### config.mk
export PLATFORM = ihp-sg13g2
export DESIGN_NAME = uart_apb_csr
export DESIGN_NICKNAME = d
export VERILOG_FILES = /design/src/rtl/uart_pkg.sv /design/src/rtl/uart_apb_wait_fsm.sv /design/src/rtl/uart_apb_csr.sv
export SDC_FILE = /design/constraint.sdc
export NUM_CORES = 1
export LEC_CHECK = 0
export ABC_AREA = 1
export CAP_MARGIN = 20
export CORE_UTILIZATION = 28
export DETAILED_ROUTE_END_ITERATION = 12
export DONT_BUFFER_PORTS = 1
export PLACE_DENSITY_LB_ADDON = 0.05
export REMOVE_ABC_BUFFERS = 1
export SLEW_MARGIN = 20
export SYNTH_ARGS = -nofsm -noshare
export SYNTH_HDL_FRONTEND = slang
export SYNTH_SLANG_ARGS = --single-unit
export TNS_END_PERCENT = 100
### constraint.sdc
create_clock -name pclk -period 1.6 [get_ports pclk]
set_clock_uncertainty 0.2 [all_clocks]
set_input_delay 0.32 -clock pclk [delete_from_list [all_inputs] [get_ports pclk]]
set_output_delay 0.32 -clock pclk [all_outputs]
set_load 0.03 [all_outputs]
### src/rtl/uart_pkg.sv
// Shared definitions for the UART APB register block: register offsets,
// IIR interrupt identification codes and the APB tracking state encoding.
package uart_pkg;

  localparam logic [7:0] OFS_RBR    = 8'h00;  // RBR on read, THR on write
  localparam logic [7:0] OFS_IER    = 8'h04;
  localparam logic [7:0] OFS_IIR    = 8'h08;  // IIR on read, FCR on write
  localparam logic [7:0] OFS_LCR    = 8'h0C;
  localparam logic [7:0] OFS_LSR    = 8'h14;
  localparam logic [7:0] OFS_DLL    = 8'h20;
  localparam logic [7:0] OFS_DLH    = 8'h24;
  localparam logic [7:0] OFS_PWREMU = 8'h30;

  localparam logic [2:0] IIR_NONE = 3'b000;
  localparam logic [2:0] IIR_LS   = 3'b011;
  localparam logic [2:0] IIR_RX   = 3'b010;
  localparam logic [2:0] IIR_THRE = 3'b001;

  typedef enum logic [1:0] {
    APB_IDLE,
    APB_SETUP,
    APB_ACCESS
  } apb_state_e;

endpackage

### src/rtl/uart_apb_wait_fsm.sv
// APB transfer tracker with programmable wait states.
//
// state      | meaning
// APB_IDLE   | no transfer in progress, waiting for a setup phase
// APB_SETUP  | setup phase seen, access starts next cycle
// APB_ACCESS | access phase, wait counter runs 0..WAIT_STATES, pready at the end
module uart_apb_wait_fsm
  import uart_pkg::*;
#(
  parameter int WAIT_STATES = 0
) (
  input  logic pclk,
  input  logic presetn,
  input  logic psel,
  input  logic penable,
  input  logic pwrite,
  output logic pready,
  output logic wr_done,
  output logic rd_done
);

  localparam logic [1:0] WS_LAST = 2'(WAIT_STATES);

  apb_state_e state_q, state_d;
  logic [1:0] cnt_q, cnt_d;

  // State and wait counter registers.
  always_ff @(posedge pclk or negedge presetn) begin
    if (!presetn) begin
      state_q <= APB_IDLE;
      cnt_q   <= 2'd0;
    end else begin
      state_q <= state_d;
      cnt_q   <= cnt_d;
    end
  end

  // Next-state, wait counting and completion decode.
  always_comb begin
    state_d = state_q;
    cnt_d   = cnt_q;
    pready  = 1'b0;
    case (state_q)
      APB_IDLE: begin
        if (psel && !penable) state_d = APB_SETUP;
      end
      APB_SETUP: begin
        state_d = APB_ACCESS;
        cnt_d   = 2'd0;
      end
      APB_ACCESS: begin
        if (cnt_q == WS_LAST) begin
          pready  = 1'b1;
          state_d = (psel && !penable) ? APB_SETUP : APB_IDLE;
        end else begin
          cnt_d = cnt_q + 2'd1;
        end
      end
      default: state_d = APB_IDLE;
    endcase
  end

  assign wr_done = pready & pwrite;
  assign rd_done = pready & ~pwrite;

endmodule

### src/rtl/uart_apb_csr.sv
// UART control/status register block on APB: address decode, configuration
// registers, line status sticky bits and interrupt identification.
module uart_apb_csr
  import uart_pkg::*;
#(
  parameter int ADDR_W      = 8,
  parameter int WAIT_STATES = 0,
  parameter int RX_TL_W     = 2
) (
  input  logic               pclk,
  input  logic               presetn,
  input  logic               psel,
  input  logic               penable,
  input  logic               pwrite,
  input  logic [ADDR_W-1:0]  paddr,
  input  logic [31:0]        pwdata,
  output logic [31:0]        prdata,
  output logic               pready,
  output logic               pslverr,
  input  logic [10:0]        rx_data,
  input  logic               rx_fifo_empty,
  input  logic               tx_fifo_empty,
  input  logic               tsr_empty,
  input  logic               rx_tl_hit,
  input  logic               rx_overrun,
  output logic               thr_wr_en,
  output logic               rbr_rd_en,
  output logic [7:0]         thr_data,
  output logic [7:0]         lcr,
  output logic [7:0]         dll,
  output logic [7:0]         dlh,
  output logic               fifoen,
  output logic [RX_TL_W-1:0] rxfiftl,
  output logic               rxclr,
  output logic               txclr,
  output logic               utrst,
  output logic               urrst,
  output logic               irq
);

  logic wr_done, rd_done;

  uart_apb_wait_fsm #(.WAIT_STATES(WAIT_STATES)) u_wait (
    .pclk    (pclk),
    .presetn (presetn),
    .psel    (psel),
    .penable (penable),
    .pwrite  (pwrite),
    .pready  (pready),
    .wr_done (wr_done),
    .rd_done (rd_done)
  );

  logic sel_rbr, sel_ier, sel_iir, sel_lcr, sel_lsr, sel_dll, sel_dlh, sel_pwr;
  logic mapped, err, wr, rd;

  assign sel_rbr = (paddr == ADDR_W'(OFS_RBR));
  assign sel_ier = (paddr == ADDR_W'(OFS_IER));
  assign sel_iir = (paddr == ADDR_W'(OFS_IIR));
  assign sel_lcr = (paddr == ADDR_W'(OFS_LCR));
  assign sel_lsr = (paddr == ADDR_W'(OFS_LSR));
  assign sel_dll = (paddr == ADDR_W'(OFS_DLL));
  assign sel_dlh = (paddr == ADDR_W'(OFS_DLH));
  assign sel_pwr = (paddr == ADDR_W'(OFS_PWREMU));
  assign mapped  = sel_rbr | sel_ier | sel_iir | sel_lcr | sel_lsr | sel_dll | sel_dlh | sel_pwr;

  // LSR is read-only; writing it is an error just like an unmapped address.
  assign err     = ~mapped | (pwrite & sel_lsr);
  assign pslverr = pready & err;
  assign wr      = wr_done & ~err;
  assign rd      = rd_done & ~err;

  logic [2:0] ier;
  logic       oe, pe, fe, bi;
  logic       thre_d, thre_pend;
  logic [7:0] lsr, iir;
  logic [2:0] iir_code;
  logic       int_pend;

  assign lsr = {|rx_data[10:8], tx_fifo_empty & tsr_empty, tx_fifo_empty,
                bi, fe, pe, oe, ~rx_fifo_empty};

  // Interrupt source priority: line status, then RX data, then THRE.
  always_comb begin
    iir_code = IIR_NONE;
    if (ier[2] && (|lsr[4:1]))                            iir_code = IIR_LS;
    else if (ier[0] && lsr[0] && (!fifoen || rx_tl_hit)) iir_code = IIR_RX;
    else if (ier[1] && thre_pend)                         iir_code = IIR_THRE;
  end

  assign int_pend = (iir_code != IIR_NONE);
  assign iir      = {fifoen, fifoen, 2'b00, iir_code, ~int_pend};

  // Read data mux, driven only during a good read completion.
  always_comb begin
    prdata = 32'd0;
    if (rd) begin
      if (sel_rbr)      prdata = {24'd0, rx_data[7:0]};
      else if (sel_ier) prdata = {29'd0, ier};
      else if (sel_iir) prdata = {24'd0, iir};
      else if (sel_lcr) prdata = {24'd0, lcr};
      else if (sel_lsr) prdata = {24'd0, lsr};
      else if (sel_dll) prdata = {24'd0, dll};
      else if (sel_dlh) prdata = {24'd0, dlh};
      else if (sel_pwr) prdata = {17'd0, utrst, urrst, 13'd0};
    end
  end

  assign thr_wr_en = wr & sel_rbr;
  assign thr_data  = pwdata[7:0];
  assign rbr_rd_en = rd & sel_rbr & ~rx_fifo_empty;
  assign rxclr     = wr & sel_iir & pwdata[1];
  assign txclr     = wr & sel_iir & pwdata[2];

  // Configuration registers, updated on write completion only.
  always_ff @(posedge pclk or negedge presetn) begin
    if (!presetn) begin
      ier     <= 3'd0;
      fifoen  <= 1'b0;
      rxfiftl <= '0;
      lcr     <= 8'd0;
      dll     <= 8'd0;
      dlh     <= 8'd0;
      utrst   <= 1'b0;
      urrst   <= 1'b0;
    end else if (wr) begin
      if (sel_ier) ier <= pwdata[2:0];
      if (sel_iir) begin
        fifoen  <= pwdata[0];
        rxfiftl <= RX_TL_W'(pwdata[7:6]);
      end
      if (sel_lcr) lcr <= pwdata[7:0];
      if (sel_dll) dll <= pwdata[7:0];
      if (sel_dlh) dlh <= pwdata[7:0];
      if (sel_pwr) begin
        utrst <= pwdata[14];
        urrst <= pwdata[13];
      end
    end
  end

  logic lsr_clr, rbr_rd, thre_set, thre_clr;

  assign lsr_clr  = rd & sel_lsr;
  assign rbr_rd   = rd & sel_rbr;
  assign thre_set = (tx_fifo_empty & ~thre_d) | (wr & sel_ier & pwdata[1] & tx_fifo_empty);
  assign thre_clr = (wr & sel_rbr) | (rd & sel_iir & (iir_code == IIR_THRE));

  // Sticky line-status bits, THRE pending latch and registered irq.
  // A set event in the clearing cycle wins so no error is silently lost.
  // thre_d resets high so an already-empty TX path does not look like a fresh edge.
  always_ff @(posedge pclk or negedge presetn) begin
    if (!presetn) begin
      oe        <= 1'b0;
      pe        <= 1'b0;
      fe        <= 1'b0;
      bi        <= 1'b0;
      thre_d    <= 1'b1;
      thre_pend <= 1'b0;
      irq       <= 1'b0;
    end else begin
      oe        <= rx_overrun | (oe & ~lsr_clr);
      pe        <= (rbr_rd & rx_data[8])  | (pe & ~lsr_clr);
      fe        <= (rbr_rd & rx_data[9])  | (fe & ~lsr_clr);
      bi        <= (rbr_rd & rx_data[10]) | (bi & ~lsr_clr);
      thre_d    <= tx_fifo_empty;
      thre_pend <= thre_set | (thre_pend & ~thre_clr);
      irq       <= int_pend;
    end
  end

  logic unused_ok;
  assign unused_ok = &{1'b0, pwdata[31:15], pwdata[12:8]};

endmodule
==> reports/qor.yml, run 1 <==
layout:
  fillers: 1002
  design_area_um2: 5840
  drive_above_1_share_pct: 25.0
  diodes: 0
  nets: 482
  syn_to_final_growth_pct: 34.7
  fin_util_pct: 39.0
grt:
  metal4_usage_pct: 0
  grt_pass1_vias: 2408
  use_metal2_pct: 15.2
  busiest_layer: "Metal2"
  grt_max_degree: 43
  grt_util_metal3_pct: 10.6
  track_usage_pct: 6.34
  grt_first_pass_wirelength_um: 17500
  grt_remaining_overflow: 0
  antenna_found_initial: 0
timing:
  drv_fanout: 1
  timing.hold.ws_ns: 0.0121
  finalWorstSetupSlack_ns: -0.187
  fin_crit_ns: 1.79
  slew_violations: 0
  tns_ns: -2.15
  timing.fmax_mhz: 560
  max_slew_margin_pct: 83.2
  worst_slew_pin_slew_ns: 0.422
  final_hold_viol_count: 0
  finalSetupViolCount: 14
  post-route-period-util_pct: 112
  grt_setup_unrepaired: "true"
worst_setup_path:
  crit_type: "input port to output port"
  cp.arrival_ns: 1.27
  worstReg2RegStart: "u_wait.state_q[1]"
  setup.worst_path.start: "paddr[6]"
  startpoint_type: "input port"
  required_ns: 1.08
  end_kind: "output port"
  cp_max_fo: 3
status:
  status: "complete, but fails checks"
  violations: "fanout limit, setup timing"
clock_tree:
  clockBufferDepth: 2
  cts_sinks: 43
  clock_latency_ns: 0.24
  htreeDepth: 3
  cts_buffers: 9
  cts_tree: "built"
  cts-root-buf: "buf_4"
  clkSlewWorstSetupHoldPaths_ns: 0.06
run:
  max-cap-violations: 0
logic_synthesis:
  synth_seq_cells: 43
  yosysWarnings: 1
  synth_xor_area_share_pct: 0
  synthMuxAreaShare_pct: 0
  yosys.area_share.simple_pct: 24.9
  synth_cell_types: 26
  synth_comb_area_leader: "simple AND/OR/NAND/NOR gates"
  synth-seq-area-share_pct: 48.6
  synth_cells: 313
  synth_compound_area_share_pct: 14.9
  netlist_area_um2: 4330
  syn_avg_cell_area_um2: 13.8
detailed_routing:
  routed_wl_um: 12500
  drc_errors: 0
  drt-pass1-iter-count: 4
  dr.first_iter.drc_count: 101
  viasPerCell: 5.38
  num_vias: 2283
  wire_per_inst_um: 29.5
  drtAntennaViolNets: 0
floorplanning:
  initial_core_util_pct: 28.9
  dieArea_um2: 25400
  tapCellCount: 0
  ios: 137
  std_cell_rows: 32
  core_um2: 15000
  die_h_um: 159
  die_w_um: 159
power:
  power_uw: 2060
  powerDensity_nw_per_um2: 353
  p_leak_uw: 0.596
  vdd_drop_max_mv: 4.38
placed_design:
  dpl-instance-area_um2: 5040
  dpl.hpwl_um: 9410
  io_buffer_count: 0
  gp_congestion: 0.522
hold_path:
  hp-start: "pwdata[1]"
  hold_class: "input port to flip-flop"
## final timing paths
path / slack [ns] / cells after the start / endpoint
max: -0.19 / 11 / prdata[1]
min reg2reg: 0.11 / 2 / ier[1]
max reg2reg: 0.14 / 12 / dlh[3]
min in group asynchronous: 0.36 / 1 / rxfiftl[1]
max in group asynchronous: 0.43 / 1 / dlh[5]
min: 0.01 / 2 / ier[1]
## routing by layer
metal | up-vias | routed length [um]
Metal1 | 1220 | -
Metal2 | 1050 | 6560
Metal3 | 13 | 5910
Metal4 | 0 | 57
Metal5 | - | 0
## report_power, final
part / total [uW] / switching (uW) / internal, uW
Sequential: 1440 / 1.53 / 1440
Clock: 490 / 273 / 217
Combinational: 126 / 83.3 / 42.4
## critical path, cell delays in order
cell      delay [ns]
nor2_2          0.06
nand3_1         0.11
nor2b_2         0.10
inv_2           0.04
nor3_2          0.12
buf_2           0.13
nand3b_1        0.11
o21ai_1         0.06
nor3_1          0.06
nor2_2          0.07
buf_8           0.09
## cell type report
| cell class | instances | area [um^2] | share of cell area, % |
|---|---|---|---|
| Clock buffer | 9 | 131 | 2.24 |
| Clock inverter | 5 | 27.2 | 0.466 |
| Inverter | 39 | 229 | 3.92 |
| Multi-Input combinational cell | 196 | 1840 | 31.5 |
| Sequential cell | 43 | 2110 | 36.1 |
| Tie cell | 22 | 160 | 2.73 |
| Timing Repair Buffer | 110 | 1340 | 23.0 |
## sequential cells by signal, indices dropped and copies added, names as in the netlist
| name | flops |
|---|---|
| bi | 1 |
| dlh | 8 |
| dll | 8 |
| fe | 1 |
| fifoen | 1 |
| ier | 3 |
| irq | 1 |
| lcr | 8 |
| oe | 1 |
| pe | 1 |
| rxfiftl | 2 |
| thre_d | 1 |
| thre_pend | 1 |
| u_wait.cnt_q | 2 |
| u_wait.state_q | 2 |
| urrst | 1 |
| utrst | 1 |
## synthesized netlist by cell type, drive strengths merged
library cell	n	area, um^2
nand2	70	530
dfrbpq	43	2110
o21ai	40	363
inv	39	212
buf	34	285
nor2	29	229
a22oi	13	141
a21oi	12	114
nand3	9	81.6
nor3	6	68.9
nor2b	4	43.5
and2	3	27.2
and3	3	38.1
nand3b	3	38.1
a21o	1	12.7
a221oi	1	14.5
nand4	1	10.9
nor4	1	10.9
tielo	1	7.26
## per-stage QoR
stage | instances | worst slack, ns
2_1_floorplan | 300 | -0.195
3_3_place_gp | 377 | -0.243
3_5_place_dp | 377 | -0.247
4_1_cts | 418 | -0.183
5_1_grt | 424 | -0.289
6_report | 424 | -0.187
## logic make-up after synthesis
kind of cell,Yosys count
buffers and inverters,73
other,1
AO/OA/AOI/OAI,67
flip-flops,43
AND/OR/NAND/NOR,129
## timing repair
item                                    CTS  global route
pin swaps                                18            21
gates resized for setup                  40            18
hold endpoints to repair                  8             8
setup buffers                            20             4
hold buffers                              8             8
endpoints found under the setup margin   15            48
## layout by cell type (no fill, tap or decap), drive strengths merged, types with 3 or more instances in the layout
cell         instances
o21ai               40
a22oi               13
inv                 44
nand2               70
nor2                29
and3                 3
dlygate4sd3         16
nor2b                4
and2                 3
nand3b               3
dfrbpq              43
buf                103
nand3                9
nor3                 6
a21oi               12
tielo               22
Note: power is estimated with default switching activity, not from simulation.
==> run 2, diff against run 1 <==
--- a/config.mk
+++ b/config.mk
@@ -15,5 +15,6 @@
 export SLEW_MARGIN = 20
 export SYNTH_ARGS = -nofsm -noshare
 export SYNTH_HDL_FRONTEND = slang
+export SYNTH_HIERARCHICAL = 1
 export SYNTH_SLANG_ARGS = --single-unit
 export TNS_END_PERCENT = 100
==> run 2 against run 1 <==
Net effect:
- largest cell class unchanged
- register-to-register slack lost 0.27 ns
- highest routed layer unchanged
- the run still ends with fanout limit, setup timing unresolved
- critical path depth grew 1
- global-route usage grew 0.31 points
==> reports/qor.yml, run 2 <==
placed_design:
  dpl-instance-area_um2: 4980  # -1.2%
  io_buffer_count: 0  # unchanged
  dp_cells: 374  # -0.80%
  dpl.hpwl_um: 9610  # +2.1%
  gp_congestion: 0.509  # -2.5%
grt:
  antenna_found_initial: 0  # unchanged
  grt_remaining_overflow: 0  # unchanged
  grt_first_pass_wirelength_um: 18300  # +4.8%
  track_usage_pct: 6.65  # +0.31 points
  grt_max_degree: 41  # -4.7%
  grt_pass1_vias: 2430  # +0.91%
timing:
  tns_ns: -1.96  # +0.186 ns
  max_slew_margin_pct: 91.5  # +8.4 points
  finalSetupViolCount: 19  # +5
  fin_crit_ns: 1.75  # -0.0346 ns
  slew_violations: 0  # unchanged
  final_hold_viol_count: 0  # unchanged
  worst_slew_pin_slew_ns: 0.212  # -0.210 ns
  finalWorstSetupSlack_ns: -0.152  # +0.0346 ns
  drv_fanout: 1  # unchanged
  timing.fmax_mhz: 571  # +2.0%
  grt_setup_unrepaired: "true"
  post-route-period-util_pct: 110  # -2.2 points
layout:
  fin_cells: 431  # +1.7%
  reg.largest.list: "dlh (8), dll (8), lcr (8)"
  diodes: 0  # unchanged
  drive_above_1_share_pct: 29.9  # +4.9 points
  final_common_cell: "nand2_1"
  final_cell_mix: "nand2_1 (60), buf_1 (59), dfrbpq_1 (38), o21ai_1 (35), inv_1 (28)"
  nets: 489  # +1.5%
  syn_to_final_growth_pct: 37.1
  design_area_um2: 5990  # +2.6%
detailed_routing:
  routed_wl_um: 12500  # -0.40%
  drtAntennaViolNets: 0  # unchanged
  wl_metal3_um: 5600  # -5.2%
  drt-pass1-iter-count: 4  # unchanged
  wire_per_inst_um: 29.0  # -2.0%
  dr.first_iter.drc_count: 96  # -5.0%
  metal4_length_um: 90  # +58%
  drc_errors: 0  # unchanged
  top_layer: "Metal4"
  num_vias: 2258  # -1.1%
  viasPerCell: 5.24  # -2.7%
  drt-metal2-wl_um: 6780  # +3.4%
clock_tree:
  cts-root-buf: "buf_4"
  htreeDepth: 3  # unchanged
  clock_latency_ns: 0.24  # about the same
  cts_sinks: 43  # unchanged
  cts_buffers: 9  # unchanged
  cts_tree: "built"
  clockBufferDepth: 2  # unchanged
  clkSlewWorstSetupHoldPaths_ns: 0.05  # about the same
logic_synthesis:
  yosysWarnings: 4  # +3
  synth_seq_cells: 43  # unchanged
  synth_cell_types: 27  # +3.8%
  synth_area_leaders: "dfrbpq_1 (48%), nand2_1 (12%), o21ai_1 (7.3%)"
  yosysMostFrequentCell: "nand2_1"
  synth_top_area_share_pct: 48.2  # -0.42 points
  ys.flop_type: "dfrbpq_1"
  synthTopCellsByCount: "nand2_1 (75), dfrbpq_1 (43), o21ai_1 (35)"
  netlist_area_um2: 4370  # +0.88%
  synth-seq-area-share_pct: 48.2  # -0.42 points
  yosysTopAreaCell: "dfrbpq_1"
  synth_cells: 318  # +1.6%
  syn_avg_cell_area_um2: 13.8  # -0.71%
floorplanning:
  tapCellCount: 0  # unchanged
  std_cell_rows: 32  # unchanged
  die_w_um: 160  # +0.34%
  dieArea_um2: 25600  # +0.69%
  ios: 137  # unchanged
  core_um2: 15000  # +0.39%
  initial_core_util_pct: 29.1  # +0.14 points
  die_h_um: 160  # +0.34%
worst_setup_path:
  path_cells: "nor3_2 -> buf_1 -> nand3_1 -> nand2_2 -> nor2_2 -> nor2_2 -> nand2_2 -> buf_8 -> inv_8 -> nand2_2 -> nor2_2 -> buf_8"
  cp_max_fo: 4  # +1
  startpoint_type: "input port"
  crit_family: "simple AND/OR/NAND/NOR gates"
  end_kind: "output port"
  max_stage_delay_ns: 0.14  # about the same
  crit_type: "input port to output port"
  cp.arrival_ns: 1.23  # -0.04 ns
  cp.buffers_inverters: 4  # +1
  required_ns: 1.08  # about the same
  critPathSlowestCell: "nor3_2"
power:
  vdd_drop_max_mv: 11.3  # +160%
  power_uw: 2070  # +0.25%
  p_leak_uw: 0.593  # -0.65%
  powerDensity_nw_per_um2: 345  # -2.3%
run:
  max-cap-violations: 0  # unchanged
hold_path:
  hold_class: "input port to flip-flop"
status:
  violations: "fanout limit, setup timing"
  status: "complete, but fails checks"
## run 2: where the power goes
| part | switching (uW) | internal, uW |
|---|---|---|
| Clock | 274 | 217 |
| Combinational | 83.5 | 44.6 |
| Sequential | 1.70 | 1440 |
## run 2: worst paths after layout
kind	from	endpoint	slack, ns	cells after the start
max	paddr[6]	rbr_rd_en	-0.15	12
min	rx_data[10]	bi	0.02	2
max reg2reg	u_wait/cnt_q[0]	u_wait/cnt_q[0]	-0.13	20
min reg2reg	fe	fe	0.11	2
max in group asynchronous	presetn	lcr[5]	0.69	1
min in group asynchronous	presetn	dll[3]	0.09	1
## run 2: cells by family after synthesis
kind of cell    Yosys count  synth area share [%]
compound gates           53                  11.7
buf+inv                  69                  11.1
flops                    43                  48.2
other cells               1                 0.166
simple gates            152                  28.8
## run 2: cell type report
class                      instances  area, um^2
timing repair buffer             111        1350
inverter                          36         252
fill                            1003        9040
clock buffer                       9         131
clock inverter                     5        27.2
sequential                        43        2120
tie                               22         160
multi-input combinational        205        1960
## run 2: what timing repair did
| action | CTS | global route |
|---|---|---|
| pin swaps | 18 | 17 |
| setup buffers | 14 | 24 |
| hold buffers | 8 | 4 |
| cloned | 0 | 0 |
| endpoints found under the hold margin | 10 | 7 |
| setup endpoints to repair | 42 | 43 |
| gates resized for setup | 64 | 25 |
## run 2: per-stage QoR
step | utilization [%] | hold WS (ns) | setup slack [ns]
floorplan | - | 0.0784 | -0.209
global placement | 33.1 | 0.0956 | -0.252
detailed placement | 33.1 | 0.102 | -0.229
CTS | 37.7 | 0.00277 | -0.136
global route | 39.9 | 0.00196 | -0.277
finish | 39.9 | 0.0217 | -0.152
## run 2: metal layers
metal / vias up / GRT usage (%)
Metal5: - / 0
Metal4: 0 / 0
Metal3: 18 / 10.9
Metal2: 1008 / 16.3
Metal1: 1232 / -
==> run 3, diff against run 2 <==
--- a/config.mk
+++ b/config.mk
@@ -11,7 +11,6 @@
 export DETAILED_ROUTE_END_ITERATION = 12
 export DONT_BUFFER_PORTS = 1
 export PLACE_DENSITY_LB_ADDON = 0.05
-export REMOVE_ABC_BUFFERS = 1
 export SLEW_MARGIN = 20
 export SYNTH_ARGS = -nofsm -noshare
 export SYNTH_HDL_FRONTEND = slang
==> run 3 against run 2 <==
Net effect:
- power up 0.27%
- flip-flop and latch count unchanged
- final area up 4.0%
- the flow finishes with violations (setup timing)
- routed wire length increased by 2.9%
- largest cell class unchanged
- register-to-register slack better by 0.22 ns
- sequential power about the same
- non-clock buffer count grew 15
- combinational power is 9% higher
- critical path depth shrank 1
- highest routed layer unchanged
- cell count grew 3.5%
- critical path type unchanged
- sequential share of layout area down 1.3 points
==> reports/qor.yml, run 3 (synthesized netlist as in run 2, its figures left out) <==
timing:
  fin_crit_ns: 1.78  # +0.0314 ns
  finalSetupViolCount: 14  # -5
  post-route-period-util_pct: 111  # +2.0 points
  slew_violations: 0  # unchanged
  timing.fmax_mhz: 561  # -1.8%
  grt_setup_unrepaired: "true"
  timing.hold.ws_ns: 0.0333  # +0.0116 ns
  finalWorstSetupSlack_ns: -0.184  # -0.0314 ns
  max_slew_margin_pct: 89.5  # -2.0 points
  drv_fanout: 0  # -1
  final_hold_viol_count: 0  # unchanged
  worst_slew_pin_slew_ns: 0.263  # +0.0502 ns
layout:
  final_common_cell: "buf_1"
  reg.largest.list: "dlh (8), dll (8), lcr (8)"
  final_cell_mix: "buf_1 (69), nand2_1 (63), o21ai_1 (35), dfrbpq_1 (35), inv_1 (29)"
  diodes: 0  # unchanged
  drive_above_1_share_pct: 28.7  # -1.2 points
  fin_util_pct: 41.5  # +1.6 points
  syn_to_final_growth_pct: 42.6
  fillers: 975  # -2.8%
  nets: 504  # +3.1%
clock_tree:
  cts-root-buf: "buf_4"
  cts_buffers: 9  # unchanged
  cts_tree: "built"
  clock_latency_ns: 0.24  # about the same
  clockBufferDepth: 2  # unchanged
  htreeDepth: 3  # unchanged
  clkSlewWorstSetupHoldPaths_ns: 0.05  # about the same
  cts_sinks: 43  # unchanged
status:
  violations: "setup timing"
  status: "complete, but fails checks"
grt:
  grt_first_pass_wirelength_um: 18800  # +2.6%
  antenna_found_initial: 0  # unchanged
  grt_remaining_overflow: 0  # unchanged
  track_usage_pct: 6.81  # +0.16 points
  grt_max_degree: 12  # -71%
  grt_pass1_vias: 2467  # +1.5%
worst_setup_path:
  crit_top_cell: "nor2_2"
  crit_type: "input port to output port"
  r2r-end: "irq"
  path_cells: "nor3_2 -> buf_1 -> nand3_1 -> nand2_1 -> nor2_2 -> nor2_2 -> nand2_2 -> buf_8 -> buf_16 -> nor2_2 -> buf_8"
  ff2ff_setup_slack_ns: 0.09  # +0.22 ns
  cp-endpoint: "prdata[6]"
  critPathSlowestCell: "nor3_2"
  end_kind: "output port"
  cp.arrival_ns: 1.26  # +0.03 ns
  required_ns: 1.08  # about the same
  cp_max_fo: 5  # +1
  rr_worst_depth: 15  # -25%
  setup.worst_path.start: "paddr[5]"
  worstReg2RegStart: "fe"
  max_stage_delay_ns: 0.14  # about the same
  startpoint_type: "input port"
floorplanning:
  die_h_um: 160  # unchanged
  initial_core_util_pct: 29.1  # unchanged
  dieArea_um2: 25600  # unchanged
  tapCellCount: 0  # unchanged
  die_w_um: 160  # unchanged
  ios: 137  # unchanged
  core_um2: 15000  # unchanged
  std_cell_rows: 32  # unchanged
detailed_routing:
  dr.first_iter.drc_count: 81  # -16%
  metal4_length_um: 139  # +54%
  routed_wl_um: 12800  # +2.9%
  viasPerCell: 5.23  # -0.20%
  num_vias: 2332  # +3.3%
  drt-metal2-wl_um: 6880  # +1.4%
  top_layer: "Metal4"
  drtAntennaViolNets: 0  # unchanged
  wl_metal3_um: 5820  # +3.9%
  wire_per_inst_um: 28.8  # -0.55%
  drc_errors: 0  # unchanged
  drt-pass1-iter-count: 4  # unchanged
power:
  vdd_drop_max_mv: 7.59  # -33%
  p_leak_uw: 0.584  # -1.5%
  powerDensity_nw_per_um2: 332  # -3.6%
placed_design:
  dpl.hpwl_um: 9230  # -4.0%
  gp_congestion: 0.512  # +0.65%
  io_buffer_count: 0  # unchanged
run:
  max-cap-violations: 0  # unchanged
hold_path:
  hold_class: "input port to flip-flop"
## run 3: layer usage
layer   track usage, %  up-vias
Metal1               -     1262
Metal2            17.0     1043
Metal5               0        -
Metal4          0.0531        0
Metal3            10.9       27
## run 3: report_power, final
group	switching (uW)	total [uW]	internal, uW
logic	85.9	139	52.9
clock network	268	485	216
registers	2.10	1450	1450
total	356	2070	1710
## run 3: worst min path at each step
stage                     from     end  depth (start not counted)
detailed placement      ier[0]  ier[0]                          2
global placement        ier[0]  ier[0]                          2
global route         pwdata[5]  lcr[5]                          2
finish               pwdata[5]  lcr[5]                          2
floorplan                   pe      pe                          2
CTS                 rx_data[8]      pe                          2
## run 3: cell type report
type	count	area [um^2]	area share, %
Clock inverter	5	27.2	0.437
Inverter	36	261	4.19
Tie cell	22	160	2.56
Multi-Input combinational cell	205	1960	31.4
Clock buffer	9	131	2.10
Sequential cell	43	2120	34.0
Timing Repair Buffer	126	1570	25.3
## run 3: worst max-delay path: cells and delay by family
family / cells / cell delay, ns
and+or+nand+nor: 7 / 0.55
buffers and inverters: 4 / 0.38
## run 3: stage by stage
stage / power [uW] / setup TNS, ns / area [um^2] / cells / setup WS, ns
final: 2070 / -2.03 / 6230 / 446 / -0.184
after global routing: 2140 / -3.22 / 6230 / 446 / -0.307
after CTS: 2080 / -1.80 / 6040 / 430 / -0.157
after detailed placement: 1550 / -5.65 / 5110 / 365 / -0.211
after global placement: 1550 / -5.50 / 5110 / 365 / -0.211
after floorplan: 1550 / -0.657 / 4600 / 339 / -0.0940
## run 3: repair_timing
item / in CTS / in global routing
hold buffers: 19 / 1
resized for setup: 48 / 15
hold endpoints to repair: 11 / 1
setup endpoints to repair: 19 / 43
pin swaps: 33 / 18
setup buffers: 37 / 18
